==> src/rtl/atmega_pp_pkg.sv <==
// atmega_pp_pkg
//   Shared constants for the ATmega high-voltage parallel programming
//   sequencer: command opcodes, {XA1,XA0} encodings, FSM state encodings
//   and small decode helpers used when a command is accepted.
//   No ports (package).

package atmega_pp_pkg;

    // Command opcodes carried on cmd_op
    localparam logic [2:0] OP_LOAD_CMD     = 3'd0;
    localparam logic [2:0] OP_LOAD_ADDR_LO = 3'd1;
    localparam logic [2:0] OP_LOAD_ADDR_HI = 3'd2;
    localparam logic [2:0] OP_LOAD_DATA_LO = 3'd3;
    localparam logic [2:0] OP_LOAD_DATA_HI = 3'd4;
    localparam logic [2:0] OP_LATCH_PAGE   = 3'd5;
    localparam logic [2:0] OP_PROGRAM      = 3'd6;
    localparam logic [2:0] OP_READ         = 3'd7;

    // {XA1, XA0} encodings for the XTAL-strobed load operations
    localparam logic [1:0] XA_ADDR = 2'b00;
    localparam logic [1:0] XA_DATA = 2'b01;
    localparam logic [1:0] XA_CMD  = 2'b10;

    // FSM state encodings
    localparam logic [2:0] ST_IDLE_ENC     = 3'd0;
    localparam logic [2:0] ST_SETUP_ENC    = 3'd1;
    localparam logic [2:0] ST_PULSE_ENC    = 3'd2;
    localparam logic [2:0] ST_HOLD_ENC     = 3'd3;
    localparam logic [2:0] ST_WAIT_RDY_ENC = 3'd4;
    localparam logic [2:0] ST_DONE_ENC     = 3'd5;

    typedef enum logic [2:0] {
        ST_IDLE     = ST_IDLE_ENC,
        ST_SETUP    = ST_SETUP_ENC,
        ST_PULSE    = ST_PULSE_ENC,
        ST_HOLD     = ST_HOLD_ENC,
        ST_WAIT_RDY = ST_WAIT_RDY_ENC,
        ST_DONE     = ST_DONE_ENC
    } pp_state_t;

    // Opcodes 0..4 are XTAL-strobed loads that drive the data bus
    function automatic logic is_load(input logic [2:0] op);
        return (op <= OP_LOAD_DATA_HI);
    endfunction

    // {XA1, XA0} for an opcode; non-load opcodes leave XA at 00
    function automatic logic [1:0] xa_for(input logic [2:0] op);
        case (op)
            OP_LOAD_CMD:                     return XA_CMD;
            OP_LOAD_DATA_LO, OP_LOAD_DATA_HI: return XA_DATA;
            default:                         return XA_ADDR;
        endcase
    endfunction

    // {BS2, BS1} for an opcode and its select byte
    function automatic logic [1:0] bs_for(input logic [2:0] op, input logic [7:0] data);
        case (op)
            OP_LOAD_ADDR_HI, OP_LOAD_DATA_HI: return 2'b01;
            OP_LATCH_PAGE:                    return {1'b0, data[0]};
            OP_PROGRAM, OP_READ:              return data[1:0];
            default:                          return 2'b00;
        endcase
    endfunction

endpackage

==> src/rtl/atmega_pp_sequencer_if.sv <==
// atmega_pp_sequencer_if
//   Command/response channel between the host register decoder (master)
//   and the programming sequencer (slave).
//   cmd_valid/cmd_op/cmd_data : command from host, accepted on valid && ready
//   cmd_ready                 : sequencer idle
//   rsp_valid                 : one-cycle completion pulse
//   rsp_data                  : byte sampled by READ
//   rsp_timeout               : RDY wait expired (qualifies rsp_valid)

interface atmega_pp_sequencer_if;
    logic       cmd_valid;
    logic       cmd_ready;
    logic [2:0] cmd_op;
    logic [7:0] cmd_data;
    logic       rsp_valid;
    logic [7:0] rsp_data;
    logic       rsp_timeout;

    modport master (
        output cmd_valid, cmd_op, cmd_data,
        input  cmd_ready, rsp_valid, rsp_data, rsp_timeout
    );

    modport slave (
        input  cmd_valid, cmd_op, cmd_data,
        output cmd_ready, rsp_valid, rsp_data, rsp_timeout
    );
endinterface

==> src/rtl/pp_sync2.sv <==
// pp_sync2
//   Two-flop synchronizer for the asynchronous DUT RDY/BSY pin.
//   Resets to 1 so that an undriven or idle RDY reads as "ready".
//   clk : sampling clock
//   rst : asynchronous active-high reset
//   d   : asynchronous input
//   q   : synchronized output

module pp_sync2 (
    input  logic clk,
    input  logic rst,
    input  logic d,
    output logic q
);
    logic meta;

    always_ff @(posedge clk or posedge rst) begin
        if (rst) begin
            meta <= 1'b1;
            q    <= 1'b1;
        end else begin
            meta <= d;
            q    <= meta;
        end
    end
endmodule

==> src/rtl/atmega_pp_sequencer.sv <==
// atmega_pp_sequencer
//   Executes one high-voltage parallel programming primitive per command:
//   sets XA/BS/data, waits SETUP_CYCLES, asserts the opcode's strobe for
//   PULSE_CYCLES, holds for PULSE_CYCLES, optionally waits on RDY/BSY
//   (PROGRAM), then pulses rsp_valid for one cycle.
//   clk, rst      : clock, asynchronous active-high reset
//   cmd           : command/response channel (slave side)
//   dut_xtal, dut_pagel, dut_bs1, dut_bs2, dut_xa0, dut_xa1 : active-high pins
//   dut_oe_n, dut_wr_n : active-low pins
//   dut_data_out, dut_data_oe : data bus drive and its enable
//   dut_data_in   : data bus read-back
//   dut_rdy       : RDY/BSY pin (asynchronous)

module atmega_pp_sequencer
    import atmega_pp_pkg::*;
#(
    parameter int unsigned PULSE_CYCLES = 4,
    parameter int unsigned SETUP_CYCLES = 2,
    parameter int unsigned BUSY_TIMEOUT = 65535
) (
    input  logic                       clk,
    input  logic                       rst,
    atmega_pp_sequencer_if.slave       cmd,
    output logic                       dut_xtal,
    output logic                       dut_pagel,
    output logic                       dut_bs1,
    output logic                       dut_bs2,
    output logic                       dut_xa0,
    output logic                       dut_xa1,
    output logic                       dut_oe_n,
    output logic                       dut_wr_n,
    output logic [7:0]                 dut_data_out,
    output logic                       dut_data_oe,
    input  logic [7:0]                 dut_data_in,
    input  logic                       dut_rdy
);
    localparam logic [7:0]  SETUP_LAST  = 8'(SETUP_CYCLES - 1);
    localparam logic [7:0]  PULSE_LAST  = 8'(PULSE_CYCLES - 1);
    localparam logic [15:0] TIMEOUT_MAX = 16'(BUSY_TIMEOUT);

    pp_state_t   state, state_n;
    logic [7:0]  cnt, cnt_n;
    logic [15:0] tcnt, tcnt_n;
    logic        timed_out;
    logic        accept;
    logic        rdy_sync;

    logic [2:0]  op_q;
    logic [7:0]  rd_byte;
    logic        rsp_valid_q;
    logic [7:0]  rsp_data_q;
    logic        rsp_timeout_q;

    pp_sync2 u_rdy_sync (
        .clk (clk),
        .rst (rst),
        .d   (dut_rdy),
        .q   (rdy_sync)
    );

    assign accept          = cmd.cmd_valid && (state == ST_IDLE);
    assign cmd.cmd_ready   = (state == ST_IDLE);
    assign cmd.rsp_valid   = rsp_valid_q;
    assign cmd.rsp_data    = rsp_data_q;
    assign cmd.rsp_timeout = rsp_timeout_q;

    always_comb begin
        state_n   = state;
        cnt_n     = cnt;
        tcnt_n    = tcnt;
        timed_out = 1'b0;
        case (state)
            ST_IDLE: begin
                if (accept) begin
                    state_n = ST_SETUP;
                    cnt_n   = '0;
                end
            end
            ST_SETUP: begin
                if (cnt == SETUP_LAST) begin
                    state_n = ST_PULSE;
                    cnt_n   = '0;
                end else begin
                    cnt_n = cnt + 8'd1;
                end
            end
            ST_PULSE: begin
                if (cnt == PULSE_LAST) begin
                    state_n = ST_HOLD;
                    cnt_n   = '0;
                end else begin
                    cnt_n = cnt + 8'd1;
                end
            end
            ST_HOLD: begin
                if (cnt == PULSE_LAST) begin
                    cnt_n   = '0;
                    tcnt_n  = '0;
                    state_n = (op_q == OP_PROGRAM) ? ST_WAIT_RDY : ST_DONE;
                end else begin
                    cnt_n = cnt + 8'd1;
                end
            end
            ST_WAIT_RDY: begin
                // tcnt counts wait cycles already spent; it saturates rather
                // than wrapping. The first two cycles ignore RDY because the
                // synchronizer still shows the level from before the pulse.
                if (tcnt != TIMEOUT_MAX) begin
                    tcnt_n = tcnt + 16'd1;
                end
                if ((tcnt >= 16'd2) && rdy_sync) begin
                    state_n = ST_DONE;
                end else if (tcnt_n == TIMEOUT_MAX) begin
                    state_n   = ST_DONE;
                    timed_out = 1'b1;
                end
            end
            ST_DONE: begin
                state_n = ST_IDLE;
            end
            default: begin
                state_n = ST_IDLE;
            end
        endcase
    end

    // Pin outputs are registered from the next state so strobes are
    // glitch-free and line up exactly with the state they belong to.
    always_ff @(posedge clk or posedge rst) begin
        if (rst) begin
            state         <= ST_IDLE;
            cnt           <= '0;
            tcnt          <= '0;
            op_q          <= '0;
            rd_byte       <= '0;
            rsp_valid_q   <= 1'b0;
            rsp_data_q    <= '0;
            rsp_timeout_q <= 1'b0;
            dut_xtal      <= 1'b0;
            dut_pagel     <= 1'b0;
            dut_bs1       <= 1'b0;
            dut_bs2       <= 1'b0;
            dut_xa0       <= 1'b0;
            dut_xa1       <= 1'b0;
            dut_oe_n      <= 1'b1;
            dut_wr_n      <= 1'b1;
            dut_data_out  <= '0;
            dut_data_oe   <= 1'b0;
        end else begin
            state <= state_n;
            cnt   <= cnt_n;
            tcnt  <= tcnt_n;

            if (accept) begin
                op_q               <= cmd.cmd_op;
                {dut_xa1, dut_xa0} <= xa_for(cmd.cmd_op);
                {dut_bs2, dut_bs1} <= bs_for(cmd.cmd_op, cmd.cmd_data);
                dut_data_out       <= is_load(cmd.cmd_op) ? cmd.cmd_data : '0;
                dut_data_oe        <= is_load(cmd.cmd_op);
            end else if (state == ST_DONE) begin
                {dut_xa1, dut_xa0} <= '0;
                {dut_bs2, dut_bs1} <= '0;
                dut_data_out       <= '0;
                dut_data_oe        <= 1'b0;
            end

            dut_xtal  <= (state_n == ST_PULSE) && is_load(op_q);
            dut_pagel <= (state_n == ST_PULSE) && (op_q == OP_LATCH_PAGE);
            dut_wr_n  <= !((state_n == ST_PULSE) && (op_q == OP_PROGRAM));
            dut_oe_n  <= !(((state_n == ST_PULSE) || (state_n == ST_HOLD)) &&
                           (op_q == OP_READ));

            // Read data is captured on the final PULSE cycle but only
            // published at DONE so rsp_data stays stable between responses.
            if ((state == ST_PULSE) && (cnt == PULSE_LAST) && (op_q == OP_READ)) begin
                rd_byte <= dut_data_in;
            end

            rsp_valid_q <= (state_n == ST_DONE);
            if (state_n == ST_DONE) begin
                rsp_data_q    <= (op_q == OP_READ) ? rd_byte : '0;
                rsp_timeout_q <= timed_out;
            end
        end
    end
endmodule

==> src/flat_wrapper.sv <==
// flat-port wrapper written by rule: the top's interface ports become plain ports
module atmega_pp_sequencer_flat import atmega_pp_pkg::*;
#(
    parameter int unsigned PULSE_CYCLES = 4,
    parameter int unsigned SETUP_CYCLES = 2,
    parameter int unsigned BUSY_TIMEOUT = 65535
)
  (clk, rst, dut_xtal, dut_pagel, dut_bs1, dut_bs2, dut_xa0, dut_xa1, dut_oe_n, dut_wr_n, dut_data_out, dut_data_oe, dut_data_in, dut_rdy, cmd_cmd_valid, cmd_cmd_op, cmd_cmd_data, cmd_cmd_ready, cmd_rsp_valid, cmd_rsp_data, cmd_rsp_timeout);
  atmega_pp_sequencer_if cmd_i ();
  input  logic clk;
  input  logic rst;
  output logic dut_xtal;
  output logic dut_pagel;
  output logic dut_bs1;
  output logic dut_bs2;
  output logic dut_xa0;
  output logic dut_xa1;
  output logic dut_oe_n;
  output logic dut_wr_n;
  output logic [7:0] dut_data_out;
  output logic dut_data_oe;
  input  logic [7:0] dut_data_in;
  input  logic dut_rdy;
  input wire logic [$bits(cmd_i.cmd_valid)-1:0] cmd_cmd_valid;
  input wire logic [$bits(cmd_i.cmd_op)-1:0] cmd_cmd_op;
  input wire logic [$bits(cmd_i.cmd_data)-1:0] cmd_cmd_data;
  output wire logic [$bits(cmd_i.cmd_ready)-1:0] cmd_cmd_ready;
  output wire logic [$bits(cmd_i.rsp_valid)-1:0] cmd_rsp_valid;
  output wire logic [$bits(cmd_i.rsp_data)-1:0] cmd_rsp_data;
  output wire logic [$bits(cmd_i.rsp_timeout)-1:0] cmd_rsp_timeout;
  assign cmd_i.cmd_valid = cmd_cmd_valid;
  assign cmd_i.cmd_op = cmd_cmd_op;
  assign cmd_i.cmd_data = cmd_cmd_data;
  assign cmd_cmd_ready = cmd_i.cmd_ready;
  assign cmd_rsp_valid = cmd_i.rsp_valid;
  assign cmd_rsp_data = cmd_i.rsp_data;
  assign cmd_rsp_timeout = cmd_i.rsp_timeout;
  atmega_pp_sequencer #(.PULSE_CYCLES(PULSE_CYCLES), .SETUP_CYCLES(SETUP_CYCLES), .BUSY_TIMEOUT(BUSY_TIMEOUT)) u_core (.clk(clk), .rst(rst), .cmd(cmd_i), .dut_xtal(dut_xtal), .dut_pagel(dut_pagel), .dut_bs1(dut_bs1), .dut_bs2(dut_bs2), .dut_xa0(dut_xa0), .dut_xa1(dut_xa1), .dut_oe_n(dut_oe_n), .dut_wr_n(dut_wr_n), .dut_data_out(dut_data_out), .dut_data_oe(dut_data_oe), .dut_data_in(dut_data_in), .dut_rdy(dut_rdy));
endmodule
==> config.mk <==
export PLATFORM = ihp-sg13g2
export DESIGN_NAME = atmega_pp_sequencer_flat
export DESIGN_NICKNAME = d
export VERILOG_FILES = /design/src/rtl/atmega_pp_pkg.sv /design/src/rtl/atmega_pp_sequencer_if.sv /design/src/rtl/pp_sync2.sv /design/src/rtl/atmega_pp_sequencer.sv /design/src/flat_wrapper.sv
export SDC_FILE = /design/constraint.sdc
export NUM_CORES = 1
export LEC_CHECK = 0
export ABC_AREA = 1
export BUFFER_PORTS_ARGS = -buffer_cell sg13g2_buf_2
export CORE_UTILIZATION = 25
export CTS_CLUSTER_DIAMETER = 50
export DETAILED_ROUTE_END_ITERATION = 16
export PLACE_DENSITY = 0.42
export SYNTH_ARGS = -nofsm -noshare
export SYNTH_HDL_FRONTEND = slang
export SYNTH_SLANG_ARGS = --single-unit
==> constraint.sdc <==
create_clock -name clk -period 4.9 [get_ports clk]
set_clock_uncertainty 0.15 [all_clocks]
set_input_delay 0.245 -clock clk [delete_from_list [all_inputs] [get_ports clk]]
set_output_delay 0.245 -clock clk [all_outputs]
set_load 0.1 [all_outputs]
* Word-level counts from Yosys, hierarchy flattened
Index checks and enable logic that the tools add are counted.
** Word-level totals
- Register bits after elaboration :: 67
- Input port bits :: 23
- Output and inout port bits :: 28
** Operators by class
- $add $sub $neg :: 2
- Magnitude comparators :: 3
- Eq/ne operators :: 23
- Mux-type cells :: 31
- Reduce and logical (&&, ||, !) cells :: 22
** Operators with widths (number)
- 2-to-1 mux 8 bit :: 7
- 2-to-1 mux 16 bit :: 3
- case mux 16 bit (2 select lines) :: 1
- equality test 3 bit, second input constant :: 10
- case mux 8 bit (3 select lines) :: 1
- equality test 3 x 2 -> 1 bit, second input constant :: 6
- 2-to-1 mux 3 bit :: 6
- adder 16 x 1 -> 16 bit, second input constant :: 1
- equality test 16 bit, second input constant :: 1
- >= comparator 16 x 2 -> 1 bit, second input constant :: 1
- != test 16 bit, second input constant :: 1
- case mux 3 bit (5 select lines) :: 1
- 2-to-1 mux 1 bit :: 10
- adder 8 x 1 -> 8 bit, second input constant :: 1
- equality test 8 x 1 -> 1 bit, second input constant :: 1
- equality test 8 x 2 -> 1 bit, second input constant :: 1
- logical AND 1 bit :: 8
- OR reduction 2 bit :: 4
- <= comparator 3 bit, second input constant :: 2
- zero test 3 bit :: 2
- case mux 2 bit (3 select lines) :: 1
- != test 2 x 1 -> 1 bit, second input constant :: 2
- case mux 2 bit (2 select lines) :: 1
- AND reduction 2 bit :: 2
- other kinds (5) :: 7

* Logic depth before layout (Yosys ltp)
Gate-level depths: netlist (run 1).
- Word-level depth :: 11
- Depth in mapped cells :: 19
- Gate-level depth less buffers :: 19

* Cells and area by module
A second synthesis (run 1) with hierarchy kept.
** Unflattened totals
- Cells, all modules :: 358
- Area, all modules :: 5862.3 µm²
** By module, submodules not included
- atmega_pp_sequencer :: times used 1, cells each 353, area an instance 5742.6 µm²
- pp_sync2 :: times used 1, cells each 5, area an instance 119.8 µm²

* Worst setup path after synthesis (run 1)
No wires, ideal clock.
- Path kind :: flip-flop to flip-flop
- Start point :: register u_core.state[2]
- End point :: register u_core.dut_bs1
- Setup time :: 0.130 ns
- Arrival :: 2.135 ns
- Data required time :: 4.620 ns
- Setup slack :: 2.485 ns
- Stages on the path, launching flop included :: 10
- Clock period less this slack :: 2.415 ns
- Path through :: dfrbpq_1 nor3_1 inv_1 nor2_1 buf_1 inv_1 nand2_1 buf_1 nand3_1 o21ai_1
** On the way
- Longest elaborated chain between the ends :: 3
- Elaborated cells between the ends (all ways) :: 5
** RTL lines
- from (decl) :: line atmega_pp_sequencer.sv:41 : pp_state_t state, state_n;
- from (signal assigned) :: line atmega_pp_sequencer.sv:150 : state <= state_n;
- zero test 3 bit (*)
- net cmd_cmd_ready :: line flat_wrapper.sv:27 : output wire logic [$bits(cmd_i.cmd_ready)-1:0] cmd_cmd_ready;
- logical AND 1 bit (*) :: line atmega_pp_sequencer.sv:61 : assign accept = cmd.cmd_valid && (state == ST_IDLE);
- 2-to-1 mux 1 bit or nonzero test 2 bit (tied branches)
- to (signal assigned) :: line atmega_pp_sequencer.sv:157 : {dut_bs2, dut_bs1} <= bs_for(cmd.cmd_op, cmd.cmd_data);
- to (decl) :: line atmega_pp_sequencer.sv:26 : output logic dut_bs1,
The timed path passes the listed nets; every way through them passes the cells marked *.
A chain may end at the register's enable or synchronous reset.

* Final worst setup path (run 1)
- Start point :: register u_core.tcnt[0]
- End point :: register u_core.rsp_data_q[5] (netlist: u_core.cmd.rsp_data[5])
** On the way
- Longest elaborated chain between the ends :: 8
- Elaborated cells between the ends (all ways) :: 11
** RTL lines
- from (decl) :: line atmega_pp_sequencer.sv:43 : logic [15:0] tcnt, tcnt_n;
- from (signal assigned) :: line atmega_pp_sequencer.sv:152 : tcnt <= tcnt_n;
- adder 16 x 1 -> 16 bit or != test 16 bit (tied branches) :: line atmega_pp_sequencer.sv:109, atmega_pp_sequencer.sv:108
- 2-to-1 mux 16 bit :: line atmega_pp_sequencer.sv:108 : if (tcnt != TIMEOUT_MAX) begin
- 2-to-1 mux 16 bit :: line atmega_pp_sequencer.sv:72 : case (state)
- equality test 16 bit :: line atmega_pp_sequencer.sv:113 : end else if (tcnt_n == TIMEOUT_MAX) begin
- 2-to-1 mux 3 bit :: line atmega_pp_sequencer.sv:113
- 2-to-1 mux 3 bit (*) :: line atmega_pp_sequencer.sv:111 : if ((tcnt >= 16'd2) && rdy_sync) begin
- case mux 3 bit (5 select lines) (*) :: line atmega_pp_sequencer.sv:72
- net u_core.state_n[0] :: line atmega_pp_sequencer.sv:41
- equality test 3 bit (*) :: line atmega_pp_sequencer.sv:180 : if (state_n == ST_DONE) begin
- to (signal assigned) :: line atmega_pp_sequencer.sv:181 : rsp_data_q <= (op_q == OP_READ) ? rd_byte : '0;
- to (decl) :: line atmega_pp_sequencer.sv:51 : logic [7:0] rsp_data_q;
The timed path passes the listed nets; every way through them passes the cells marked *. The select of a mux whose other input is x is not followed.

==> impl_metrics.yaml, run 1 <==
status:
  outcome: "complete, but fails checks"
  violations: "fanout limit"
worst_hold_path:
  holdPathStages: 3
  hp-class: "in2reg"
synth:
  synth_cell_types: 23
  synthXorXnorAreaFrac_pct: 1.73
  syn_avg_cell_area_sq_um: 15.5
  syn_nets: 402
  synth_warnings: 1
  yosysTopAreaCell: "dfrbpq_1"
  synth_comb_area_leader: "simple AND/OR/NAND/NOR gates"
  synthTopCellsByArea: "dfrbpq_1 (56%), nand2_1 (7.0%), o21ai_1 (6.5%)"
  synth_top_area_share_pct: 55.7
  synth_sequential_area_ratio_pct: 55.7
  ys_seq_elements: 67
  synth-simple-area-share_pct: 23.2
  synth_compound_area_share_pct: 12.6
  synth_mux_area_share_pct: 0.308
  synth_area_sq_mm: 0.00589
  netlist_instances: 379
floorplan:
  row_count: 40
  fp.dieH_um: 188
  start_util_pct: 25.4
  dieArea_sq_mm: 0.0355
  io_pins: 51
  dieWidth_um: 188
  tapCellCount: 0
  coreArea_sq_mm: 0.0232
grt:
  grt_usage_pct: 4.55
  overflow: 0
  grt_pass1_wl_um: 18300
  grt_max_degree: 17
  grt_pass1_vias: 2953
  antenna_found_initial: 0
drt:
  drt_iter0_markers: 89
  ant_nets: 0
  drt-pass1-iter-count: 4
  vias: 2704
  drt_wl_total_um: 11200
  wl_per_cell_um: 22.7
  via_per_inst: 5.48
  drc: 0
setup_path:
  cp-start-kind: "flip-flop"
  path_max_fanout: 8
  cp_slowest_cell: "dfrbpq_1"
  worstSetupPathDepth: 19
  path_cells: "nand2_2 > nor3_2 > nand4_1 > nor3_2 > nand4_1 > nor3_2 > nand3_1 > buf_1 > buf_1 > o21ai_1 > nand2_1 > nor2_2 > nand2_2 > nand2_2 > nand2_2 > nand2_2 > buf_1 > nand3_1 > nand2_1"
  reg2reg_depth: 19
  worstPathRequired_ns: 4.93
  cp-end-kind: "flip-flop"
  path_class: "reg2reg"
  crit_buf_inv: 3
  cpPeakStageDelay_ns: 0.23
  cp.arrival_ns: 2.76
  cpLargestDelayFamily: "simple AND/OR/NAND/NOR gates"
  crit_top_cell: "nand2_2"
power_and_ir_drop:
  power_density_mw_per_mm2: 198
  power_leakage_nw: 1010
  vdd_drop_max_v: 0.00252
placed_design:
  post-place-ws_ns: 2.20
  io_buffer_count: 50
  globalplace.congestion: 0.501
  dp_hpwl_um: 8640
cts:
  cts_buffers: 17
  clk_latency_ns: 0.30
  clock_sinks: 67
  cts_tree: "done"
  cts_setup_buffers: 0
  ctsRootBufferMaster: "buf_8"
  htree_levels: 4
  path_clk_slew_ns: 0.03
  clk_path_buf_depth: 2
sta:
  tns_ns: 0
  worst_slack_ns: 2.17
  hold_violations: 0
  setup_viol: 0
  fanout_violations: 1
  clock.fmax_ghz: 0.366
  worst_slew_pin_slew_ns: 0.391
  period_needed_ns: 2.73
  finalMaxSlewViolations: 0
  rsz0062_at_grt: "false"
  slew_headroom_pct: 84.4
  period_share_pct: 55.8
  hold_slack_ns: 0.0224
cells_and_area:
  syn2layout_area_growth_pct: 28.5
  final_nets: 505
  post_route_cells_drive_above_1_share_pct: 16.0
  antenna_cells: 0
job:
  maxCapViolCount: 0
## kinds of logic (layout without fill, tap and decap cells)
| family | Yosys count | after routing |
|---|---|---|
| AO/OA/AOI/OAI | 77 | 77 |
| XOR/XNOR | 7 | 7 |
| buffers and inverters | 65 | 179 |
| flip-flops | 67 | 67 |
| multiplexers | 1 | 1 |
| AND/OR/NAND/NOR | 162 | 162 |
## cell type report
| class | count | area, sq um |
|---|---|---|
| Clock buffer | 17 | 749 |
| Clock inverter | 13 | 70.8 |
| Fill cell | 1553 | 15600 |
| Inverter | 56 | 307 |
| Multi-Input combinational cell | 247 | 2230 |
| Sequential cell | 67 | 3280 |
| Timing Repair Buffer | 93 | 929 |
## state kept, by name, indices dropped and copies added (netlist names)
register / cells
u_core.dut_bs1: 1
u_core.dut_xtal: 1
u_core.dut_data_oe: 1
u_core.dut_bs2: 1
u_core.dut_xa0: 1
u_core.cmd.rsp_valid: 1
u_core.state: 3
u_core.dut_wr_n: 1
u_core.dut_data_out: 8
u_core.cmd.rsp_data: 8
u_core.dut_xa1: 1
u_core.op_q: 3
u_core.cmd.rsp_timeout: 1
u_core.u_rdy_sync.meta: 1
u_core.dut_pagel: 1
u_core.dut_oe_n: 1
u_core.cnt: 8
u_core.rd_byte: 8
u_core.tcnt: 16
u_core.u_rdy_sync.q: 1
## routing by layer
metal   global-route usage [%]  wire [um]  up-vias
Metal4                       0         39        2
Metal1                       -          -     1511
Metal3                    7.72       5220       14
Metal5                       0          3        -
Metal2                    10.8       5950     1177
## timing repair
action,CTS,global route
hold endpoints to repair,19,0
gates resized for setup,0,0
setup endpoints to repair,0,0
hold buffers,18,0
## through the flow
step                      total power, mW  util (%)  area (sq um)  instances
final                                1.50      32.7          7560        493
after global placement              0.799      27.9          6450        445
after floorplan                     0.782         -          5890        379
after global routing                 1.55      32.7          7560        493
after detailed placement            0.799      27.9          6450        445
after CTS                            1.52      32.7          7560        493
## cell usage after synthesis
cell      instances
a21o_1           11
a21oi_1          23
a22oi_1           1
and2_1            3
buf_1             8
buf_4             1
dfrbpq_1         67
inv_1            55
inv_2             1
mux2_1            1
nand2_1          57
nand2_2           6
nand2b_1         10
nand3_1          27
nand4_1           6
nor2_1           31
nor2_2            2
nor2b_1           2
nor3_1           10
nor3_2            3
nor4_1            5
o21ai_1          42
xnor2_1           7
## power breakdown
| group | internal, mW | total [mW] | switching (mW) |
|---|---|---|---|
| logic | 0.0208 | 0.0567 | 0.0359 |
| registers | 0.741 | 0.744 | 0.00264 |
| clock network | 0.496 | 0.700 | 0.204 |
## layout by cell type, fill, tap and decap left out
cell           synthesis  routed
a22oi_1                1       1
mux2_1                 1       1
nand3_1               27      27
nand4_1                6       6
o21ai_1               42      42
buf_8                  0       1
a21oi_1               23      23
buf_16                 0      16
and2_1                 3       3
dlygate4sd3_1          0      18
nand2b_1              10      10
a21o_1                11      11
inv_2                  1       1
xnor2_1                7       7
nor4_1                 5       5
buf_2                  0      50
inv_1                 55      68
nor3_1                10      10
dfrbpq_1              67      67
nor2_1                31      31
nand2_2                6       6
nand2_1               57      57
buf_1                  8      25
nor2_2                 2       2
nor3_2                 3       3
nor2b_1                2       2
## tightest hold or removal path: cells and delay by family
family | cells | cell delay (ns)
compound gates | 1 | 0.04
buf+inv | 1 | 0.09
simple gates | 1 | 0.06
## final timing paths
| path | start | to | slack, ns |
|---|---|---|---|
| max in group asynchronous | rst | u_core.dut_pagel$_DFF_PP0_ | 3.56 |
| min | cmd_cmd_op[1] | u_core.dut_bs2$_DFFE_PP0P_ | 0.02 |
| max reg2reg | u_core.tcnt[0]$_DFFE_PP0P_ | u_core.cmd.rsp_data[5]$_DFFE_PP0P_ | 2.17 |
| min reg2reg | u_core.u_rdy_sync.meta$_DFF_PP1_ | u_core.u_rdy_sync.q$_DFF_PP1_ | 0.04 |
| min in group asynchronous | rst | u_core.dut_data_out[3]$_DFFE_PP0P_ | 0.03 |
| max | u_core.tcnt[0]$_DFFE_PP0P_ | u_core.cmd.rsp_data[5]$_DFFE_PP0P_ | 2.17 |
No activity file was read; power rests on OpenSTA's default activity.
==> inputs of run 2 (changes only) <==
PLACE_DENSITY = 0.43   (was 0.42)
clock period = 2.4 ns   (was 4.9 ns; I/O delays follow)
==> run 2 against run 1 <==
The run ends with hold timing, fanout limit unresolved. Maximum frequency grew 17%. Total power rose by 100%. Sequential power rose by 100%. Critical path type unchanged. Largest power group unchanged.
==> impl_metrics.yaml, run 2 (synthesis results as in run 1) <==
status:
  outcome: "complete, but fails checks"
  violations: "hold timing, fanout limit"
cells_and_area:
  final_cell_mix: "inv_1 (68), dfrbpq_1 (65), buf_2 (52)"
  regMostFlops: "u_core.tcnt"
  antenna_cells: 0
  final_nets: 531
  syn2layout_area_growth_pct: 33.7
  post_route_cells_drive_above_1_share_pct: 18.3
  mostFrequentLayoutCell: "inv_1"
  design_area_sq_mm: 0.00787
  largest_reg_flops: 16
setup_path:
  crit_path_start: "u_core.tcnt[0]$_DFFE_PP0P_"
  cp-start-kind: "flip-flop"
  worstReg2RegStart: "u_core.tcnt[0]$_DFFE_PP0P_"
  path_max_fanout: 8
  cp.arrival_ns: 2.36
  worstPathRequired_ns: 2.43
  cp-end-kind: "flip-flop"
  path_class: "reg2reg"
placed_design:
  placed_area_sq_mm: 0.00651
  io_buffer_count: 50
  globalplace.congestion: 0.488
  dp_hpwl_um: 8820
cts:
  clk_path_buf_depth: 2
  cts_tree: "done"
  ctsRootBufferMaster: "buf_8"
  path_clk_slew_ns: 0.03
  clk_latency_ns: 0.29
  htree_levels: 4
  cts_buffers: 17
  clock_sinks: 67
grt:
  grt_usage_pct: 4.64
  antenna_found_initial: 0
  grt_pass1_wl_um: 19100
  grt_max_degree: 17
  grt_pass1_vias: 3105
  overflow: 0
sta:
  rsz0062_at_grt: "true"
  finalMaxSlewViolations: 0
  clock.fmax_ghz: 0.429
  slew_headroom_pct: 88.9
  hold_slack_ns: -0.00117
  period_share_pct: 97.2
  period_needed_ns: 2.33
  setup_viol: 0
  fanout_violations: 1
  tns_ns: 0
  worst_slew_pin_slew_ns: 0.278
  hold_violations: 1
floorplan:
  start_util_pct: 25.4
  row_count: 40
  fp.dieH_um: 188
  dieArea_sq_mm: 0.0355
  dieWidth_um: 188
  io_pins: 51
  tapCellCount: 0
  coreArea_sq_mm: 0.0232
drt:
  wl_per_cell_um: 22.6
  drt-pass1-iter-count: 4
  via_per_inst: 5.61
  vias: 2912
  drc: 0
  drt_iter0_markers: 143
  drt_wl_total_um: 11700
  ant_nets: 0
job:
  maxCapViolCount: 0
power_and_ir_drop:
  power_leakage_nw: 1000
  power_density_mw_per_mm2: 391
  vdd_drop_max_v: 0.0101
worst_hold_path:
  hp-class: "in2async"
run 2: changes by cell type in the layout (fill, tap and decap cells not counted), sizes merged:
cell         delta
buf            +22
dlygate4sd3     +4
run 2: per-layer routing:
metal | vias to the layer above | GRT usage (%) | routed length (um)
Metal1 | 1569 | - | -
Metal2 | 1314 | 11.2 | 6140
Metal3 | 29 | 7.73 | 5480
Metal4 | 0 | 0 | 131
Metal5 | - | 0 | 0
run 2: cell type report:
class	instances	area (sq um)
Clock buffer	17	749
Clock inverter	13	70.8
Sequential cell	67	3290
Multi-Input combinational cell	247	2270
Timing Repair Buffer	119	1190
Fill cell	1519	15300
Inverter	56	307
run 2: power by group:
part           internal [mW]  switching [mW]  total, mW
combinational         0.0449          0.0738      0.119
sequential              1.51         0.00579       1.52
clock                   1.01           0.421       1.43
total                   2.57           0.501       3.07
run 2: critical path, cell delays in order (launching register included):
cell	delay, ns
dfrbpq_2	0.21
nand2_2	0.07
nor3_2	0.11
nand4_1	0.18
nor3_2	0.16
nand4_1	0.21
nor3_2	0.14
nand3_1	0.13
buf_2	0.13
o21ai_1	0.05
nand2_1	0.08
nor2_2	0.09
nand2_2	0.06
nand2_2	0.04
nand2_2	0.05
nand2_2	0.07
nand2_2	0.08
buf_8	0.11
nand2_1	0.03
nand2_1	0.04
run 2: final timing paths:
path                                                 endpoint  slack, ns  depth (start not counted)
min in group clk                    u_core.cnt[5]$_DFFE_PP0P_       0.03                          4
max reg2reg                u_core.cmd.rsp_data[6]$_DFFE_PP0P_       0.07                         19
min reg2reg                     u_core.u_rdy_sync.q$_DFF_PP1_       0.06                          0
max in group asynchronous  u_core.cmd.rsp_data[5]$_DFFE_PP0P_       1.53                          4
min                                u_core.tcnt[3]$_DFFE_PP0P_     -0.001                          2
max                        u_core.cmd.rsp_data[6]$_DFFE_PP0P_       0.07                         19
run 2: stage by stage:
stage                     setup slack (ns)  instances  hold slack (ns)  util, %  power, mW
after CTS                           0.0685        503         0.000334     33.2       3.10
after global placement               0.158        451           0.0537     28.1       1.63
final                               0.0683        519         -0.00117     34.0       3.07
after global routing                -0.114        519         0.000787     34.0       3.16
after detailed placement            0.0787        451           0.0541     28.1       1.63
after floorplan                      0.231        379           0.0208        -       1.60
run 2: repair_timing:
item,CTS,global route
hold endpoints to repair,24,0
setup buffers,0,16
setup endpoints to repair,0,10
resized for setup,0,16
hold buffers,22,0
==> inputs of run 3 (changes only) <==
BUFFER_PORTS_ARGS = -buffer_cell sg13g2_buf_1   (was -buffer_cell sg13g2_buf_2)
SLEW_MARGIN = 25   (was not set)
==> run 3 against run 2 <==
The flow finishes with violations (fanout limit). Clock power barely moved. Sequential share of layout area is 1.4 points higher. Via count down 4.5%. Hold slack improved by 0.036 ns. Critical endpoint is now u_core.cmd.rsp_data[7]$_DFFE_PP0P_. Highest routed layer unchanged.
==> impl_metrics.yaml, run 3 (synthesis results as in run 1) <==
placed_design:
  dp_hpwl_um: 8710
  io_buffer_count: 50
  placed_area_sq_mm: 0.00642
  globalplace.congestion: 0.484
power_and_ir_drop:
  vdd_drop_max_v: 0.00567
  power_density_mw_per_mm2: 402
  power_leakage_nw: 1010
sta:
  finalMaxSlewViolations: 0
  slew_headroom_pct: 82.7
  setup_viol: 0
  period_needed_ns: 2.19
  worst_slew_pin_slew_ns: 0.435
  fanout_violations: 1
  hold_violations: 0
  period_share_pct: 91.1
  clock.fmax_ghz: 0.457
  tns_ns: 0
  rsz0062_at_grt: "false"
  hold_slack_ns: 0.0348
floorplan:
  fp.dieH_um: 188
  coreArea_sq_mm: 0.0232
  start_util_pct: 25.4
  dieWidth_um: 188
  row_count: 40
  io_pins: 51
  dieArea_sq_mm: 0.0355
  tapCellCount: 0
drt:
  wl_metal3_um: 5260
  drc: 0
  vias: 2782
  wl_metal2_um: 6230
  drt-pass1-iter-count: 4
  drt_wl_total_um: 11600
  via_per_inst: 5.52
  wl_metal4_um: 96
  wl_per_cell_um: 23.0
  drt_iter0_markers: 72
  ant_nets: 0
grt:
  grt_pass1_vias: 3003
  overflow: 0
  grt_max_degree: 17
  antenna_found_initial: 0
  grt_usage_pct: 4.71
  grt_pass1_wl_um: 18900
cells_and_area:
  largest_reg_flops: 16
  final_nets: 516
  final_cell_mix: "buf_1 (78), inv_1 (68), dfrbpq_1 (65)"
  mostFrequentLayoutCell: "buf_1"
  post_route_cells_drive_above_1_share_pct: 7.34
  syn2layout_area_growth_pct: 29.3
  regMostFlops: "u_core.tcnt"
  design_area_sq_mm: 0.00761
  antenna_cells: 0
setup_path:
  cp-end-kind: "flip-flop"
  cp.arrival_ns: 2.22
  worstReg2RegStart: "u_core.tcnt[0]$_DFFE_PP0P_"
  ff2ff_setup_slack_ns: 0.21
  reg2reg_depth: 19
  path_class: "reg2reg"
  crit_path_start: "u_core.tcnt[0]$_DFFE_PP0P_"
  worstPathRequired_ns: 2.43
  cp-start-kind: "flip-flop"
  path_max_fanout: 8
  r2r_end: "u_core.cmd.rsp_data[7]$_DFFE_PP0P_"
cts:
  clock_sinks: 67
  cts_buffers: 17
  clk_path_buf_depth: 2
  htree_levels: 4
  clk_latency_ns: 0.30
  cts_tree: "done"
  path_clk_slew_ns: 0.03
  ctsRootBufferMaster: "buf_8"
worst_hold_path:
  hp-class: "in2async"
job:
  maxCapViolCount: 0
status:
  violations: "fanout limit"
  outcome: "complete, but fails checks"
-- run 3: changes by cell type in the layout (fill, tap and decap cells not counted) --
cell / before / now
nand2_2: 15 / 6
buf_1: 43 / 78
buf_4: 0 / 2
buf_2: 52 / 3
buf_8: 3 / 1
nand2_1: 48 / 57
dlygate4sd3_1: 22 / 21
-- run 3: metal layers --
layer   share of wire [%]  GRT usage, %  up-vias
Metal5                  0             0        -
Metal4               0.83             0        0
Metal1                  -             -     1543
Metal2                 54          11.8     1218
Metal3                 45          7.52       21
-- run 3: how the worst max path moves through the flow --
stage | slack (ns) | depth (start not counted) | to
floorplan | 0.23 | 18 | u_core.cmd.rsp_data[0]$_DFFE_PP0P_
global placement | 0.22 | 18 | u_core.cmd.rsp_data[2]$_DFFE_PP0P_
detailed placement | 0.19 | 18 | u_core.cmd.rsp_data[2]$_DFFE_PP0P_
CTS | 0.19 | 18 | u_core.cmd.rsp_data[2]$_DFFE_PP0P_
global route | 0.002 | 18 | u_core.cmd.rsp_data[0]$_DFFE_PP0P_
finish | 0.21 | 19 | u_core.cmd.rsp_data[7]$_DFFE_PP0P_
-- run 3: layout make-up --
cell class / instances / area, sq um
multi-input combinational: 247 / 2230
clock buffer: 17 / 749
inverter: 56 / 307
fill: 1556 / 15500
sequential: 67 / 3290
clock inverter: 13 / 70.8
timing repair buffer: 104 / 965
-- run 3: timing repair --
item,CTS,global route
setup buffers,0,2
endpoints found under the hold margin,24,0
gates resized for setup,0,5
hold buffers,21,0
setup endpoints to repair,0,8
-- run 3: per-stage QoR --
| stage | setup WS (ns) | util [%] | instances | power [mW] |
|---|---|---|---|---|
| floorplan | 0.231 | - | 379 | 1.60 |
| global route | 0.00183 | 32.9 | 504 | 3.16 |
| detailed placement | 0.189 | 27.7 | 451 | 1.63 |
| global placement | 0.223 | 27.7 | 451 | 1.63 |
| CTS | 0.191 | 32.8 | 502 | 3.10 |
| finish | 0.214 | 32.9 | 504 | 3.06 |
-- run 3: report_power, final --
part           internal [mW]  switching [mW]
registers               1.51         0.00558
clock network           1.01           0.418
logic                 0.0380          0.0731
-- run 3: critical path, stage by stage, from the launching register on --
cell	delay [ns]
dfrbpq_2	0.21
nand2_2	0.08
nor3_2	0.08
nand4_1	0.16
nor3_2	0.15
nand4_1	0.16
nor3_2	0.13
nand3_1	0.11
buf_2	0.13
o21ai_1	0.07
nand2_1	0.09
nor2_2	0.08
nand2_2	0.06
nand2_2	0.03
nand2_2	0.05
nand2_2	0.06
nand2_2	0.06
buf_4	0.10
nand2_1	0.04
nand2_1	0.05
